This run uses the ASAP7 PDK with modified .lib files. The gates' delay, capacitance and power values were changed, so the results differ from those of the original ASAP7. The other PDK files (.lef, .gds, wire RC) are unchanged.

`src/rtl/delay_arb_pkg.sv`:
```
// Shared types and helpers for the shared delay pipeline arbiter.
package delay_arb_pkg;

  // Default configuration for the arbiter and its pipeline
  localparam int NUM_REQ_DEF = 4;
  localparam int DATA_W_DEF  = 8;
  localparam int DEPTH_DEF   = 2;

  // Width of a requester ID; never narrower than one bit
  function automatic int id_width(input int n);
    return (n < 2) ? 1 : $clog2(n);
  endfunction

  localparam int ID_W_DEF = id_width(NUM_REQ_DEF);

  // One pipeline stage for the default configuration
  typedef struct packed {
    logic                  valid;
    logic [ID_W_DEF-1:0]   id;
    logic [DATA_W_DEF-1:0] data;
  } stage_t;

endpackage

```
`src/rtl/rr_arbiter.sv`:
```
// Combinational round-robin picker: searches ptr, ptr+1, ... wrapping mod NUM_REQ.
// The pointer register itself is owned by the caller.
module rr_arbiter #(
  parameter int NUM_REQ = 4,
  parameter int ID_W    = 2
) (
  input  logic [NUM_REQ-1:0] req,
  input  logic [ID_W-1:0]    ptr,
  input  logic               en,
  output logic [NUM_REQ-1:0] gnt,
  output logic [ID_W-1:0]    id,
  output logic               valid
);

  // Requester index examined at each search offset, and its request bit
  logic [ID_W-1:0]    cand_idx [NUM_REQ];
  logic [NUM_REQ-1:0] cand_req;

  generate
    for (genvar gi = 0; gi < NUM_REQ; gi++) begin : g_cand
      logic [ID_W:0] sum;
      // ptr + offset fits in ID_W+1 bits, so one conditional subtract wraps it
      assign sum          = {1'b0, ptr} + (ID_W+1)'(gi);
      assign cand_idx[gi] = (sum >= (ID_W+1)'(NUM_REQ)) ?
                            ID_W'(sum - (ID_W+1)'(NUM_REQ)) : ID_W'(sum);
      assign cand_req[gi] = req[cand_idx[gi]];
    end
  endgenerate

  // First requesting candidate in search order wins; nothing is granted when disabled
  always_comb begin
    valid = 1'b0;
    id    = '0;
    for (int i = 0; i < NUM_REQ; i++) begin
      if (!valid && cand_req[i]) begin
        valid = 1'b1;
        id    = cand_idx[i];
      end
    end
    if (!en) begin
      valid = 1'b0;
      id    = '0;
    end
  end

  generate
    for (genvar gi = 0; gi < NUM_REQ; gi++) begin : g_gnt
      assign gnt[gi] = valid && (id == ID_W'(gi));
    end
  endgenerate

endmodule

```
`src/rtl/delay_arbiter.sv`:
```
// Shares one fixed-depth delay pipeline between NUM_REQ requesters. A round-robin
// winner enters the pipeline tagged with its ID and returns DEPTH cycles later on a
// common response bus with a one-hot valid steered back to the originator.
module delay_arbiter
  import delay_arb_pkg::*;
#(
  parameter int NUM_REQ = NUM_REQ_DEF,
  parameter int DATA_W  = DATA_W_DEF,
  parameter int DEPTH   = DEPTH_DEF,
  localparam int ID_W   = id_width(NUM_REQ)
) (
  input  logic                      clk_i,
  input  logic                      rst_ni,
  input  logic                      en_i,
  input  logic [NUM_REQ-1:0]        req_i,
  input  logic [NUM_REQ*DATA_W-1:0] data_i,
  output logic [NUM_REQ-1:0]        gnt_o,
  output logic [NUM_REQ-1:0]        rsp_valid_o,
  output logic [DATA_W-1:0]         rsp_data_o,
  output logic [ID_W-1:0]           rsp_id_o,
  output logic                      busy_o
);

  // Stage layout sized for this instance's parameters
  typedef struct packed {
    logic              valid;
    logic [ID_W-1:0]   id;
    logic [DATA_W-1:0] data;
  } pipe_stage_t;

  logic [ID_W-1:0]   ptr_reg;
  logic [ID_W-1:0]   ptr_next;
  pipe_stage_t       stage_reg [DEPTH];
  pipe_stage_t       stage0_next;
  pipe_stage_t       last_stage;
  logic [ID_W-1:0]   gnt_id;
  logic              gnt_valid;
  logic              arb_en;
  logic [DATA_W-1:0] lane_data [NUM_REQ];
  logic [DEPTH-1:0]  stage_valid;

  // Grants are suppressed while held in reset so every output reads 0
  assign arb_en = en_i & rst_ni;

  rr_arbiter #(
    .NUM_REQ (NUM_REQ),
    .ID_W    (ID_W)
  ) u_arb (
    .req   (req_i),
    .ptr   (ptr_reg),
    .en    (arb_en),
    .gnt   (gnt_o),
    .id    (gnt_id),
    .valid (gnt_valid)
  );

  generate
    for (genvar gi = 0; gi < NUM_REQ; gi++) begin : g_lane
      assign lane_data[gi] = data_i[gi*DATA_W +: DATA_W];
    end
  endgenerate

  // Entry for stage 0: the granted payload, or an all-zero bubble
  always_comb begin
    stage0_next = '0;
    if (gnt_valid) begin
      stage0_next.valid = 1'b1;
      stage0_next.id    = gnt_id;
      stage0_next.data  = lane_data[gnt_id];
    end
  end

  // Pointer moves to the requester after the winner; unchanged without a grant
  always_comb begin
    ptr_next = ptr_reg;
    if (gnt_valid) begin
      ptr_next = (gnt_id == ID_W'(NUM_REQ-1)) ? '0 : gnt_id + 1'b1;
    end
  end

  // Round-robin pointer register, frozen while the pipeline is held
  always_ff @(posedge clk_i or negedge rst_ni) begin
    if (!rst_ni) begin
      ptr_reg <= '0;
    end else if (en_i) begin
      ptr_reg <= ptr_next;
    end
  end

  // Delay pipeline: shifts one stage per enabled edge, holds otherwise
  always_ff @(posedge clk_i or negedge rst_ni) begin
    if (!rst_ni) begin
      for (int k = 0; k < DEPTH; k++) begin
        stage_reg[k] <= '0;
      end
    end else if (en_i) begin
      stage_reg[0] <= stage0_next;
      for (int k = 1; k < DEPTH; k++) begin
        stage_reg[k] <= stage_reg[k-1];
      end
    end
  end

  assign last_stage = stage_reg[DEPTH-1];

  generate
    for (genvar gi = 0; gi < NUM_REQ; gi++) begin : g_rsp
      // A waiting entry is only delivered on an enabled cycle, so it is seen once
      assign rsp_valid_o[gi] = last_stage.valid && en_i && (last_stage.id == ID_W'(gi));
    end
    for (genvar gi = 0; gi < DEPTH; gi++) begin : g_busy
      assign stage_valid[gi] = stage_reg[gi].valid;
    end
  endgenerate

  assign rsp_data_o = last_stage.valid ? last_stage.data : '0;
  assign rsp_id_o   = last_stage.valid ? last_stage.id   : '0;
  assign busy_o     = |stage_valid;

endmodule

```
`config.mk`:
```
export PLATFORM = asap7
export DESIGN_NAME = delay_arbiter
export DESIGN_NICKNAME = d
export VERILOG_FILES = /design/src/rtl/delay_arb_pkg.sv /design/src/rtl/rr_arbiter.sv /design/src/rtl/delay_arbiter.sv
export SDC_FILE = /design/constraint.sdc
export NUM_CORES = 1
export LEC_CHECK = 0
export BUFFER_PORTS_ARGS = -buffer_cell BUFx2_ASAP7_75t_R
export CAP_MARGIN = 0
export CORE_ASPECT_RATIO = 2
export CORE_MARGIN = 2
export CORE_UTILIZATION = 30
export CORNER = TC
export CTS_BUF_LIST = BUFx8_ASAP7_75t_R BUFx16f_ASAP7_75t_R
export CTS_CLUSTER_SIZE = 12
export DETAILED_ROUTE_END_ITERATION = 8
export PLACE_DENSITY = 0.62
export SLEW_MARGIN = 20
export SYNTH_ARGS = -nofsm -noshare
export SYNTH_HDL_FRONTEND = slang
export SYNTH_SLANG_ARGS = --single-unit
export TC_NLDM_LIB_FILES = /design/modified/asap7sc7p5t_AO_RVT_TT_nldm_211120.lib /design/modified/asap7sc7p5t_INVBUF_RVT_TT_nldm_220122.lib /design/modified/asap7sc7p5t_OA_RVT_TT_nldm_211120.lib /design/modified/asap7sc7p5t_SIMPLE_RVT_TT_nldm_211120.lib /design/modified/asap7sc7p5t_SEQ_RVT_TT_nldm_220123.lib
```
`constraint.sdc`:
```
# times in ps, capacitances in fF
create_clock -name clk_i -period 640 [get_ports clk_i]
set_input_delay 96 -clock clk_i [delete_from_list [all_inputs] [get_ports clk_i]]
set_output_delay 96 -clock clk_i [all_outputs]
set_load 2 [all_outputs]
```
`asap7_excerpts/config.mk`:
```
# From asap7/config.mk (excerpt)
# A value set with ?= is a default, which the design's own settings replace.
export DONT_USE_CELLS          = *x1p*_ASAP7* *xp*_ASAP7*
export DONT_USE_CELLS          += SDF* ICG*
export MIN_ROUTING_LAYER       ?= M2
export MIN_CLK_ROUTING_LAYER   ?= M4
export MAX_ROUTING_LAYER       ?= M7
```
`asap7_excerpts/tech.lef`:
```
# From asap7/lef/asap7_tech_1x_201209.lef (excerpt)
LAYER M1
  TYPE ROUTING ;
  DIRECTION VERTICAL ;
  PITCH 0.036 ;
  WIDTH 0.018 ;
END M1
LAYER M2
  TYPE ROUTING ;
  DIRECTION HORIZONTAL ;
  WIDTH 0.018 ;
  PITCH 0.045 0.036 ;
END M2
LAYER M3
  TYPE ROUTING ;
  DIRECTION VERTICAL ;
  PITCH 0.036 ;
  WIDTH 0.018 ;
END M3
LAYER M4
  TYPE ROUTING ;
  DIRECTION HORIZONTAL ;
  PITCH 0.048 ;
  WIDTH 0.024 ;
END M4
LAYER M5
  TYPE ROUTING ;
  DIRECTION VERTICAL ;
  PITCH 0.048 ;
  WIDTH 0.024 ;
END M5
LAYER M6
  TYPE ROUTING ;
  DIRECTION HORIZONTAL ;
  PITCH 0.064 ;
  WIDTH 0.032 ;
END M6
LAYER M7
  TYPE ROUTING ;
  DIRECTION VERTICAL ;
  PITCH 0.064 ;
  WIDTH 0.032 ;
  TYPE ROUTING ;
  DIRECTION VERTICAL ;
END M7
# From asap7/lef/asap7sc7p5t_28_R_1x_220121a.lef (excerpt)
SITE asap7sc7p5t
  CLASS CORE ;
  SIZE 0.054 BY 0.270 ;
END asap7sc7p5t
```
`asap7_excerpts/setRC.tcl`:
```
# From asap7/setRC.tcl (excerpt)
# kohm/um and fF/um, for estimates until the routed wires are extracted.
set_layer_rc -layer M2 -resistance 4.62311E-02 -capacitance 1.84542E-01
set_layer_rc -layer M3 -resistance 3.63251E-02 -capacitance 1.53955E-01
set_layer_rc -layer M4 -resistance 2.03083E-02 -capacitance 1.89434E-01
set_layer_rc -layer M5 -resistance 1.93005E-02 -capacitance 1.71593E-01
set_layer_rc -layer M6 -resistance 1.18619E-02 -capacitance 1.76146E-01
set_layer_rc -layer M7 -resistance 1.25311E-02 -capacitance 1.47030E-01
set_wire_rc -signal -resistance 3.23151E-02 -capacitance 1.73323E-01
set_wire_rc -clock -resistance 5.13971E-02 -capacitance 1.44549E-01
```
`asap7_excerpts/modified/cells.lib`:
```
/* Modified .lib (not the original ASAP7 values) */
/* Excerpt of the modified library that the flow read. Cells: for some kinds of gate, the type with
   the most total area after synthesis. Some cells of the worst setup path after layout are
   included. Delay tables are given for some arcs of that path, cut to the rows and columns near its
   slews and loads. Of an arc's conditions, only those that set its delay on the path are kept. The
   other tables are samples, cut to their first index points. All files have the units and
   conditions of the first. Other cells, attributes and tables are omitted. */
/* /design/modified/asap7sc7p5t_AO_RVT_TT_nldm_211120.lib (modified) */
library (asap7sc7p5t_AO_RVT_TT_nldm_211120) {
  delay_model : table_lookup;
  capacitive_load_unit (1,ff);
  leakage_power_unit : "1pW";
  time_unit : "1ps";
  voltage_unit : "1V";
  nom_voltage : 0.7;
  lu_table_template (delay_template_7x7_x1) {
    variable_1 : input_net_transition;
    variable_2 : total_output_net_capacitance;
  }
  power_lut_template (power_template_7x7_x1) {
    variable_1 : input_transition_time;
    variable_2 : total_output_net_capacitance;
  }
  cell (AO211x2_ASAP7_75t_R) {
    area : 0.23328;
    leakage_power () {
      value : 422.471;
    }
    pin (Y) {
      direction : output;
      function : "(A1 * A2) + (B) + (C)";
      timing () {
        related_pin : "A1";
        timing_sense : positive_unate;
        timing_type : combinational;
        cell_rise (delay_template_7x7_x1) {
          index_1 ("5, 10, 20");
          index_2 ("1.44, 2.88, 5.76");
          values ( \
            "21.1655, 24.2108, 29.4002", \
            "22.2396, 25.3027, 30.4936", \
            "24.6187, 27.664, 32.8338" \
          );
        }
      }
      internal_power () {
        related_pin : "C";
        when : "(!A1 * !A2 * !B)";
        rise_power (power_template_7x7_x1) {
          index_1 ("5, 10, 20");
          index_2 ("1.44, 2.88, 5.76");
          values ( \
            "0.153191, 0.161313, 0.170094", \
            "0.145698, 0.153594, 0.162268", \
            "0.135666, 0.14111, 0.148912" \
          );
        }
      }
    }
    pin (A1) {
      direction : input;
      capacitance : 0.949885;
    }
    pin (A2) {
      direction : input;
      capacitance : 0.89501;
    }
    pin (B) {
      direction : input;
      capacitance : 0.861141;
    }
    pin (C) {
      direction : input;
      capacitance : 0.902862;
    }
  }
}
/* /design/modified/asap7sc7p5t_INVBUF_RVT_TT_nldm_220122.lib (modified) */
library (asap7sc7p5t_INVBUF_RVT_TT_nldm_211120) {
  lu_table_template (delay_template_7x7_x1) {
    variable_1 : input_net_transition;
    variable_2 : total_output_net_capacitance;
  }
  cell (BUFx2_ASAP7_75t_R) {
    area : 0.0729;
    leakage_power () {
      value : 275.581;
    }
    pin (Y) {
      direction : output;
      function : "A";
      timing () {
        related_pin : "A";
        timing_sense : positive_unate;
        timing_type : combinational;
        cell_rise (delay_template_7x7_x1) {
          index_1 ("5, 10");
          index_2 ("1.44, 2.88, 5.76, 11.52");
          values ( \
            "12.5115, 14.9611, 19.3753, 27.8261", \
            "13.8249, 16.223, 20.7181, 29.1185" \
          );
        }
      }
    }
    pin (A) {
      direction : input;
      capacitance : 0.753333;
    }
  }
  cell (INVx1_ASAP7_75t_R) {
    area : 0.04374;
    leakage_power () {
      value : 80.3193;
    }
    pin (Y) {
      direction : output;
      function : "!A";
      timing () {
        related_pin : "A";
        timing_sense : negative_unate;
        timing_type : combinational;
        cell_fall (delay_template_7x7_x1) {
          index_1 ("10, 20, 40");
          index_2 ("1.44, 2.88");
          values ( \
            "5.28299, 7.71514", \
            "6.95464, 9.56888", \
            "9.26775, 12.7833" \
          );
        }
      }
    }
    pin (A) {
      direction : input;
      capacitance : 0.768711;
    }
  }
}
/* /design/modified/asap7sc7p5t_OA_RVT_TT_nldm_211120.lib (modified) */
library (asap7sc7p5t_OA_RVT_TT_nldm_211120) {
  lu_table_template (delay_template_7x7_x1) {
    variable_1 : input_net_transition;
    variable_2 : total_output_net_capacitance;
  }
  power_lut_template (power_template_7x7_x1) {
    variable_1 : input_transition_time;
    variable_2 : total_output_net_capacitance;
  }
  cell (OA211x2_ASAP7_75t_R) {
    area : 0.11664;
    pin (Y) {
      direction : output;
      function : "(A1 * B * C) + (A2 * B * C)";
      timing () {
        related_pin : "B";
        timing_sense : positive_unate;
        timing_type : combinational;
        when : "(A1 * A2 * C)";
        cell_fall (delay_template_7x7_x1) {
          index_1 ("5, 10");
          index_2 ("5.76, 11.52");
          values ( \
            "33.2349, 41.0507", \
            "34.5059, 42.3191" \
          );
        }
      }
    }
    pin (A1) {
      direction : input;
      capacitance : 0.561306;
    }
    pin (A2) {
      direction : input;
      capacitance : 0.594444;
    }
    pin (B) {
      direction : input;
      capacitance : 0.452884;
    }
    pin (C) {
      direction : input;
      capacitance : 0.465122;
    }
  }
  cell (OA31x2_ASAP7_75t_R) {
    area : 0.2187;
    leakage_power () {
      value : 288.594;
    }
    pin (Y) {
      direction : output;
      function : "(A1 * B1) + (A2 * B1) + (A3 * B1)";
      internal_power () {
        related_pin : "B1";
        when : "(!A1 * !A2 * A3)";
        rise_power (power_template_7x7_x1) {
          index_1 ("5, 10");
          index_2 ("1.44, 2.88");
          values ( \
            "0.27852, 0.288919", \
            "0.274618, 0.285292" \
          );
        }
      }
    }
    pin (A1) {
      direction : input;
      capacitance : 1.01402;
    }
    pin (A2) {
      direction : input;
      capacitance : 1.01926;
    }
    pin (A3) {
      direction : input;
      capacitance : 1.22319;
    }
    pin (B1) {
      direction : input;
      capacitance : 0.57707;
    }
  }
  cell (OAI21x1_ASAP7_75t_R) {
    area : 0.11664;
    pin (Y) {
      direction : output;
      function : "(!A1 * !A2) + (!B)";
      timing () {
        related_pin : "A1";
        timing_sense : negative_unate;
        timing_type : combinational;
        cell_rise (delay_template_7x7_x1) {
          index_1 ("20, 40");
          index_2 ("11.52, 23.04, 46.08");
          values ( \
            "41.6929, 74.2271, 139.128", \
            "46.5333, 78.9378, 143.917" \
          );
        }
      }
    }
    pin (A1) {
      direction : input;
      capacitance : 1.27926;
    }
    pin (A2) {
      direction : input;
      capacitance : 1.09537;
    }
    pin (B) {
      direction : input;
      capacitance : 1.43829;
    }
  }
}
/* /design/modified/asap7sc7p5t_SIMPLE_RVT_TT_nldm_211120.lib (modified) */
library (asap7sc7p5t_SIMPLE_RVT_TT_nldm_211120) {
  lu_table_template (delay_template_7x7_x1) {
    variable_1 : input_net_transition;
    variable_2 : total_output_net_capacitance;
  }
  cell (AND3x1_ASAP7_75t_R) {
    area : 0.08748;
    leakage_power () {
      value : 197.49;
    }
    pin (Y) {
      direction : output;
      function : "(A * B * C)";
    }
    pin (A) {
      direction : input;
      capacitance : 0.731296;
    }
    pin (B) {
      direction : input;
      capacitance : 0.685739;
    }
    pin (C) {
      direction : input;
      capacitance : 0.68484;
    }
  }
  cell (AND3x4_ASAP7_75t_R) {
    area : 0.20412;
    pin (Y) {
      direction : output;
      function : "(A * B * C)";
      timing () {
        related_pin : "A";
        timing_sense : positive_unate;
        timing_type : combinational;
        cell_rise (delay_template_7x7_x1) {
          index_1 ("80, 160, 320");
          index_2 ("2.88, 5.76");
          values ( \
            "26.4501, 29.1083", \
            "32.6589, 35.4107", \
            "40.11, 43.1532" \
          );
        }
      }
    }
    pin (A) {
      direction : input;
      capacitance : 1.23369;
    }
    pin (B) {
      direction : input;
      capacitance : 1.18153;
    }
    pin (C) {
      direction : input;
      capacitance : 1.22114;
    }
  }
  cell (NAND2x1_ASAP7_75t_R) {
    area : 0.08748;
    leakage_power () {
      value : 169.698;
    }
    pin (Y) {
      direction : output;
      function : "(!A) + (!B)";
      timing () {
        related_pin : "A";
        timing_sense : negative_unate;
        timing_type : combinational;
        cell_rise (delay_template_7x7_x1) {
          index_1 ("5, 10, 20");
          index_2 ("0.72, 1.44");
          values ( \
            "8.92431, 11.4735", \
            "10.3995, 13.0324", \
            "13.5456, 16.1289" \
          );
        }
      }
    }
    pin (A) {
      direction : input;
      capacitance : 1.41596;
    }
    pin (B) {
      direction : input;
      capacitance : 1.41617;
    }
  }
  cell (NOR2x1_ASAP7_75t_R) {
    area : 0.08748;
    leakage_power () {
      value : 123.094;
    }
    pin (Y) {
      direction : output;
      function : "(!A * !B)";
      timing () {
        related_pin : "A";
        timing_sense : negative_unate;
        timing_type : combinational;
        cell_rise (delay_template_7x7_x1) {
          index_1 ("5, 10");
          index_2 ("0.72, 1.44");
          values ( \
            "8.07165, 10.5117", \
            "9.37932, 11.8386" \
          );
        }
      }
    }
    pin (A) {
      direction : input;
      capacitance : 1.13154;
    }
    pin (B) {
      direction : input;
      capacitance : 1.14941;
    }
  }
  cell (OR3x1_ASAP7_75t_R) {
    area : 0.08748;
    leakage_power () {
      value : 139.289;
    }
    pin (Y) {
      direction : output;
      function : "(A) + (B) + (C)";
      timing () {
        related_pin : "A";
        timing_sense : positive_unate;
        timing_type : combinational;
        cell_rise (delay_template_7x7_x1) {
          index_1 ("5, 10");
          index_2 ("0.72, 1.44");
          values ( \
            "9.44634, 11.6191", \
            "10.6361, 12.8048" \
          );
        }
      }
    }
    pin (A) {
      direction : input;
      capacitance : 0.585594;
    }
    pin (B) {
      direction : input;
      capacitance : 0.547531;
    }
    pin (C) {
      direction : input;
      capacitance : 0.547815;
    }
  }
  cell (TIEHIx1_ASAP7_75t_R) {
    area : 0.04374;
    leakage_power () {
      value : 1.65721;
    }
    pin (H) {
      direction : output;
      function : "1";
    }
  }
}
/* /design/modified/asap7sc7p5t_SEQ_RVT_TT_nldm_220123.lib (modified) */
library (asap7sc7p5t_SEQ_RVT_TT_nldm_220123) {
  lu_table_template (delay_template_7x7) {
    variable_1 : input_net_transition;
    variable_2 : total_output_net_capacitance;
  }
  power_lut_template (passive_power_template_7x1) {
    variable_1 : input_transition_time;
  }
  cell (DFFASRHQNx1_ASAP7_75t_R) {
    area : 0.37908;
    leakage_power () {
      value : 577.11;
    }
    pin (QN) {
      direction : output;
      function : "IQN";
      timing () {
        related_pin : "CLK";
        timing_sense : non_unate;
        timing_type : rising_edge;
        cell_rise (delay_template_7x7) {
          index_1 ("5, 10, 20");
          index_2 ("0.72, 1.44, 2.88");
          values ( \
            "46.1574, 50.8253, 58.5014", \
            "47.7096, 52.376, 60.0574", \
            "50.7295, 55.4115, 63.0845" \
          );
        }
      }
    }
    pin (CLK) {
      direction : input;
      capacitance : 0.476786;
      internal_power () {
        when : "(!D * !RESETN * !SETN * !QN)";
        rise_power (passive_power_template_7x1) {
          index_1 ("5, 10");
          values ( \
            "0.451254, 0.446343" \
          );
        }
      }
    }
    pin (D) {
      direction : input;
      capacitance : 0.578529;
    }
    pin (RESETN) {
      direction : input;
      capacitance : 0.761984;
    }
    pin (SETN) {
      direction : input;
      capacitance : 1.11183;
    }
    ff (IQN,IQNN) {
      clear : "!SETN";
      clocked_on : "CLK";
      next_state : "!D";
      preset : "!RESETN";
    }
  }
}
```
The following results are with the modified .lib, not the original.
=== The excerpt's cells in the synthesized netlist ===
{| class="wikitable"
|+ Instances and area
! library cell !! number !! total area (um2)
|-
| DFFASRHQNx1 || 24 || 9.098
|-
| AO211x2 || 8 || 1.866
|-
| OA31x2 || 8 || 1.750
|-
| OA211x2 || 10 || 1.166
|-
| NAND2x1 || 13 || 1.137
|-
| NOR2x1 || 11 || 0.962
|-
| OR3x1 || 9 || 0.787
|-
| INVx1 || 15 || 0.656
|-
| BUFx2 || 7 || 0.510
|-
| AND3x1 || 5 || 0.437
|-
| OAI21x1 || 2 || 0.233
|-
| AND3x4 || 1 || 0.204
|-
| TIEHIx1 || 1 || 0.044
|-
| other types (16) || 40 || 4.505
|-
| all cells || 154 || 23.357
|}

=== Worst setup path after layout, arc by arc ===
Extracted parasitics: loads include the wires, and delays are computed at the effective capacitance, not at the whole load.

* Kind: in2out
* Input arrival: 96.0 ps

{| class="wikitable"
|+ Arc by arc
! library cell !! pins !! edge in and out !! wire delay to the input (ps) !! input transition (ps) !! load (fF) !! arc delay (ps) !! output arrival (ps)
|-
| BUFx2 || A -> Y || rise -> rise || 0.1 || 0.2 || 4.33 || 15.8 || 111.9
|-
| INVx1 || A -> Y || rise -> fall || 0.3 || 17.1 || 1.52 || 6.6 || 118.8
|-
| OA211x2 || B -> Y || fall -> fall || 0.1 || 7.5 || 7.49 || 35.7 || 154.5
|-
| OAI21x1 || A1 -> Y || fall -> rise || 0.7 || 27.5 || 17.15 || 58.4 || 213.6
|-
| AND3x4 || A -> Y || rise -> rise || 1.3 || 117.5 || 1.59 || 28.1 || 243.0
|-
| BUFx2 || A -> Y || rise -> rise || 0.1 || 8.8 || 2.22 || 14.7 || 257.8
|}

* Arrival: 258.1 ps
* Data required time: 544.0 ps
* Slack: 285.9 ps

The following results are with the modified .lib, not the original.
==> flow_summary.toml <==
[outcome]
outcome = "finished clean"

[power_and_ir_drop]
peakVddDrop_mv = 1.76
p_clk_share_pct = 17.1
pwr-share-seq_pct = 41.9
sw_frac_of_total_pct = 30.8
finalPower_mw = 0.238
p_comb_share_pct = 41.0
internal-power_mw = 0.165
p_switching_mw = 0.0731
power.density_nw_per_um2 = 7740
p_leak_nw = 34.6

[setup_path]
path_class = "input port to output pin"
worstSetupStartpointType = "input port"
r2r_slack_ps = 387
arrival_ps = 258
rr_worst_depth = 4
r2r_start = "ptr_reg[1]"
worstPathRequired_ps = 544
end_kind = "output pin"
reg2reg_to = "stage_reg[12]"
crit_fanout = 19

[synthesis]
ys_seq_area_share_pct = 39.0
yosys.area_share.simple_pct = 18.2
ys_seq_elements = 24
synth-compound-area-share_pct = 35.1
avgSynthCellArea_um2 = 0.152
synth_xor_area_share_pct = 0
yosysWarnings = 1
synth_area_um2 = 23.4
synth_comb_area_leader = "compound AO/OA/AOI/OAI gates"
yosys.area_share.adder_pct = 0
synthDistinctLibCells = 29
syn_inst = 154

[global_route]
use_m4_pct = 1.56
track_usage_pct = 3.95
grt_pass1_vias = 1669
grt_overflow = 0
grt_pass1_wl_um = 843
grt_max_degree = 28
m2_usage_pct = 6.72
gr-max-usage-layer = "M3"
grtUsagem3_pct = 8.29

[worst_hold_path]
min_path_type = "flip-flop to flip-flop"
hold_depth = 1
min_from = "stage_reg[20]"
min_to = "stage_reg[20]"

[clocking]
cts_buffers = 3
path_clk_slew_ps = 14
tritoncts = "done"
clk_latency_ps = 34
root_buffer = "BUFx8"
ctsResizeCount = 0
cts_setup_buffers = 0
cts_max_level = 1
hold_buffers = 0
clock-sinks = 24
ctsLongestPathBuffers = 2

[floorplan]
die_w_um = 10.2
chipHeight_um = 16.5
core_um2 = 74.8
initial_core_util_pct = 31.2
num_rows = 45
die_area_um2 = 169
pin_count = 58

[placement]
io_buffers = 57
dp_hpwl_um = 452
gp_congestion = 0.511
placed_area_um2 = 30.1

[drt]
via_per_inst = 5.29
post-route-drc-count = 0
ant_nets = 0
routed_wirelength_um = 536
drtIter0Drc = 40
num_vias = 1677
dr.pass1.iters = 4
routedWlPerCell_um = 1.69

[timing]
slew_headroom_pct = 57.9
worst_pin_slew_ps = 135
setup_tns_ps = 0
max_freq_mhz = 2820
slew_violations = 0
final_hold_viol_count = 0
rsz0062_at_grt = "false"
skew_ps = 1.75
setup_violations = 0
post-route-period-util_pct = 55.3
min_period_ps = 354

[cells_and_area]
areaGrowthSynthToFinish_pct = 31.5
final_cell_mix = "BUFx2, DFFASRHQNx1, TIEHIx1, INVx1, NAND2x1"
antennaDiodeCount = 0
layout_commonest_cell = "BUFx2"
n_fill_cell = 421
finalInstanceArea_um2 = 30.7
final_core_util_pct = 41.1
nNetsFinal = 267
drive_gt1_share_pct = 46.7

[run]
timing.max_cap.violations = 0
==> how the worst max path moves through the flow <==
stage	slack [ps]	start	end
3_5_place_dp	284	req_i[1]	gnt_o[1]
2_1_floorplan	328	req_i[1]	gnt_o[0]
5_1_grt	278	ptr_reg[1]	gnt_o[1]
3_3_place_gp	286	req_i[1]	gnt_o[1]
6_report	286	req_i[1]	gnt_o[1]
4_1_cts	284	req_i[1]	gnt_o[1]
==> power by group through the flow <==
stage	registers, mW	logic [mW]	clock network [mW]
floorplan	0.0989	0.0893	0
global placement	0.101	0.0978	0
detailed placement	0.101	0.0985	0
CTS	0.0998	0.0985	0.0409
global route	0.100	0.102	0.0421
finish	0.0996	0.0975	0.0406
==> final cells by class <==
class	instances	area [um2]	share of cell area, %
Clock buffer	3	0.525	1.71
Clock inverter	1	0.0729	0.237
Inverter	16	0.714	2.33
Multi-Input combinational cell	102	12.5	40.6
Sequential cell	24	9.10	29.6
Tap cell	90	2.62	8.55
Tie cell	24	1.05	3.42
Timing Repair Buffer	57	4.16	13.5
==> worst max-delay path: stages <==
cell	delay [ps]
BUFx2	16
INVx1	7
OA211x2	36
OAI21x1	58
AND3x4	28
BUFx2	15
==> cell families (layout without fill, tap and decap cells) <==
group,after synthesis,in the layout
other cells,1,24
simple gates,46,46
flops,24,24
buf+inv,27,77
compound gates,56,56
==> synthesized netlist by cell type <==
| master | n | share of area, % |
|---|---|---|
| BUFx3 | 1 | 0.37 |
| BUFx2 | 7 | 2.2 |
| NOR2x1 | 11 | 4.1 |
| AO32x1 | 8 | 4.0 |
| OA21x2 | 12 | 5.2 |
| INVx2 | 1 | 0.25 |
| OR2x2 | 1 | 0.37 |
| NAND2x1 | 13 | 4.9 |
| OR3x1 | 9 | 3.4 |
| NAND2x2 | 1 | 0.62 |
| AO21x1 | 2 | 0.75 |
| AND4x1 | 3 | 1.3 |
| AND2x2 | 1 | 0.37 |
| OA31x2 | 8 | 7.5 |
| AOI21x1 | 1 | 0.50 |
| AO211x2 | 8 | 8.0 |
| AO21x2 | 1 | 0.44 |
| OR4x1 | 1 | 0.44 |
| OAI21x1 | 2 | 1.0 |
| OA22x2 | 1 | 0.62 |
| AND3x4 | 1 | 0.87 |
| OAI22x1 | 2 | 1.2 |
| AOI221x1 | 1 | 0.87 |
| BUFx6f | 3 | 1.9 |
| OA211x2 | 10 | 5.0 |
| AND3x1 | 5 | 1.9 |
| INVx1 | 15 | 2.8 |
| TIEHIx1 | 1 | 0.19 |
| DFFASRHQNx1 | 24 | 39 |
==> per-layer routing <==
| metal | share of wire, % | wire (um) |
|---|---|---|
| M7 | 0 | 0 |
| M6 | 0 | 0 |
| M5 | 9.5 | 51 |
| M4 | 8.8 | 47 |
| M3 | 50 | 267 |
| M2 | 32 | 170 |
==> metrics by stage <==
stage / hold slack, ps / std cells / setup slack (ps)
6_report: 49.3 / 317 / 286
5_1_grt: 51.5 / 317 / 278
4_1_cts: 49.8 / 317 / 284
3_5_place_dp: 50.1 / 313 / 284
3_3_place_gp: 49.6 / 313 / 286
2_1_floorplan: 48.1 / 177 / 328
No activity file was read; power rests on OpenSTA's default activity.
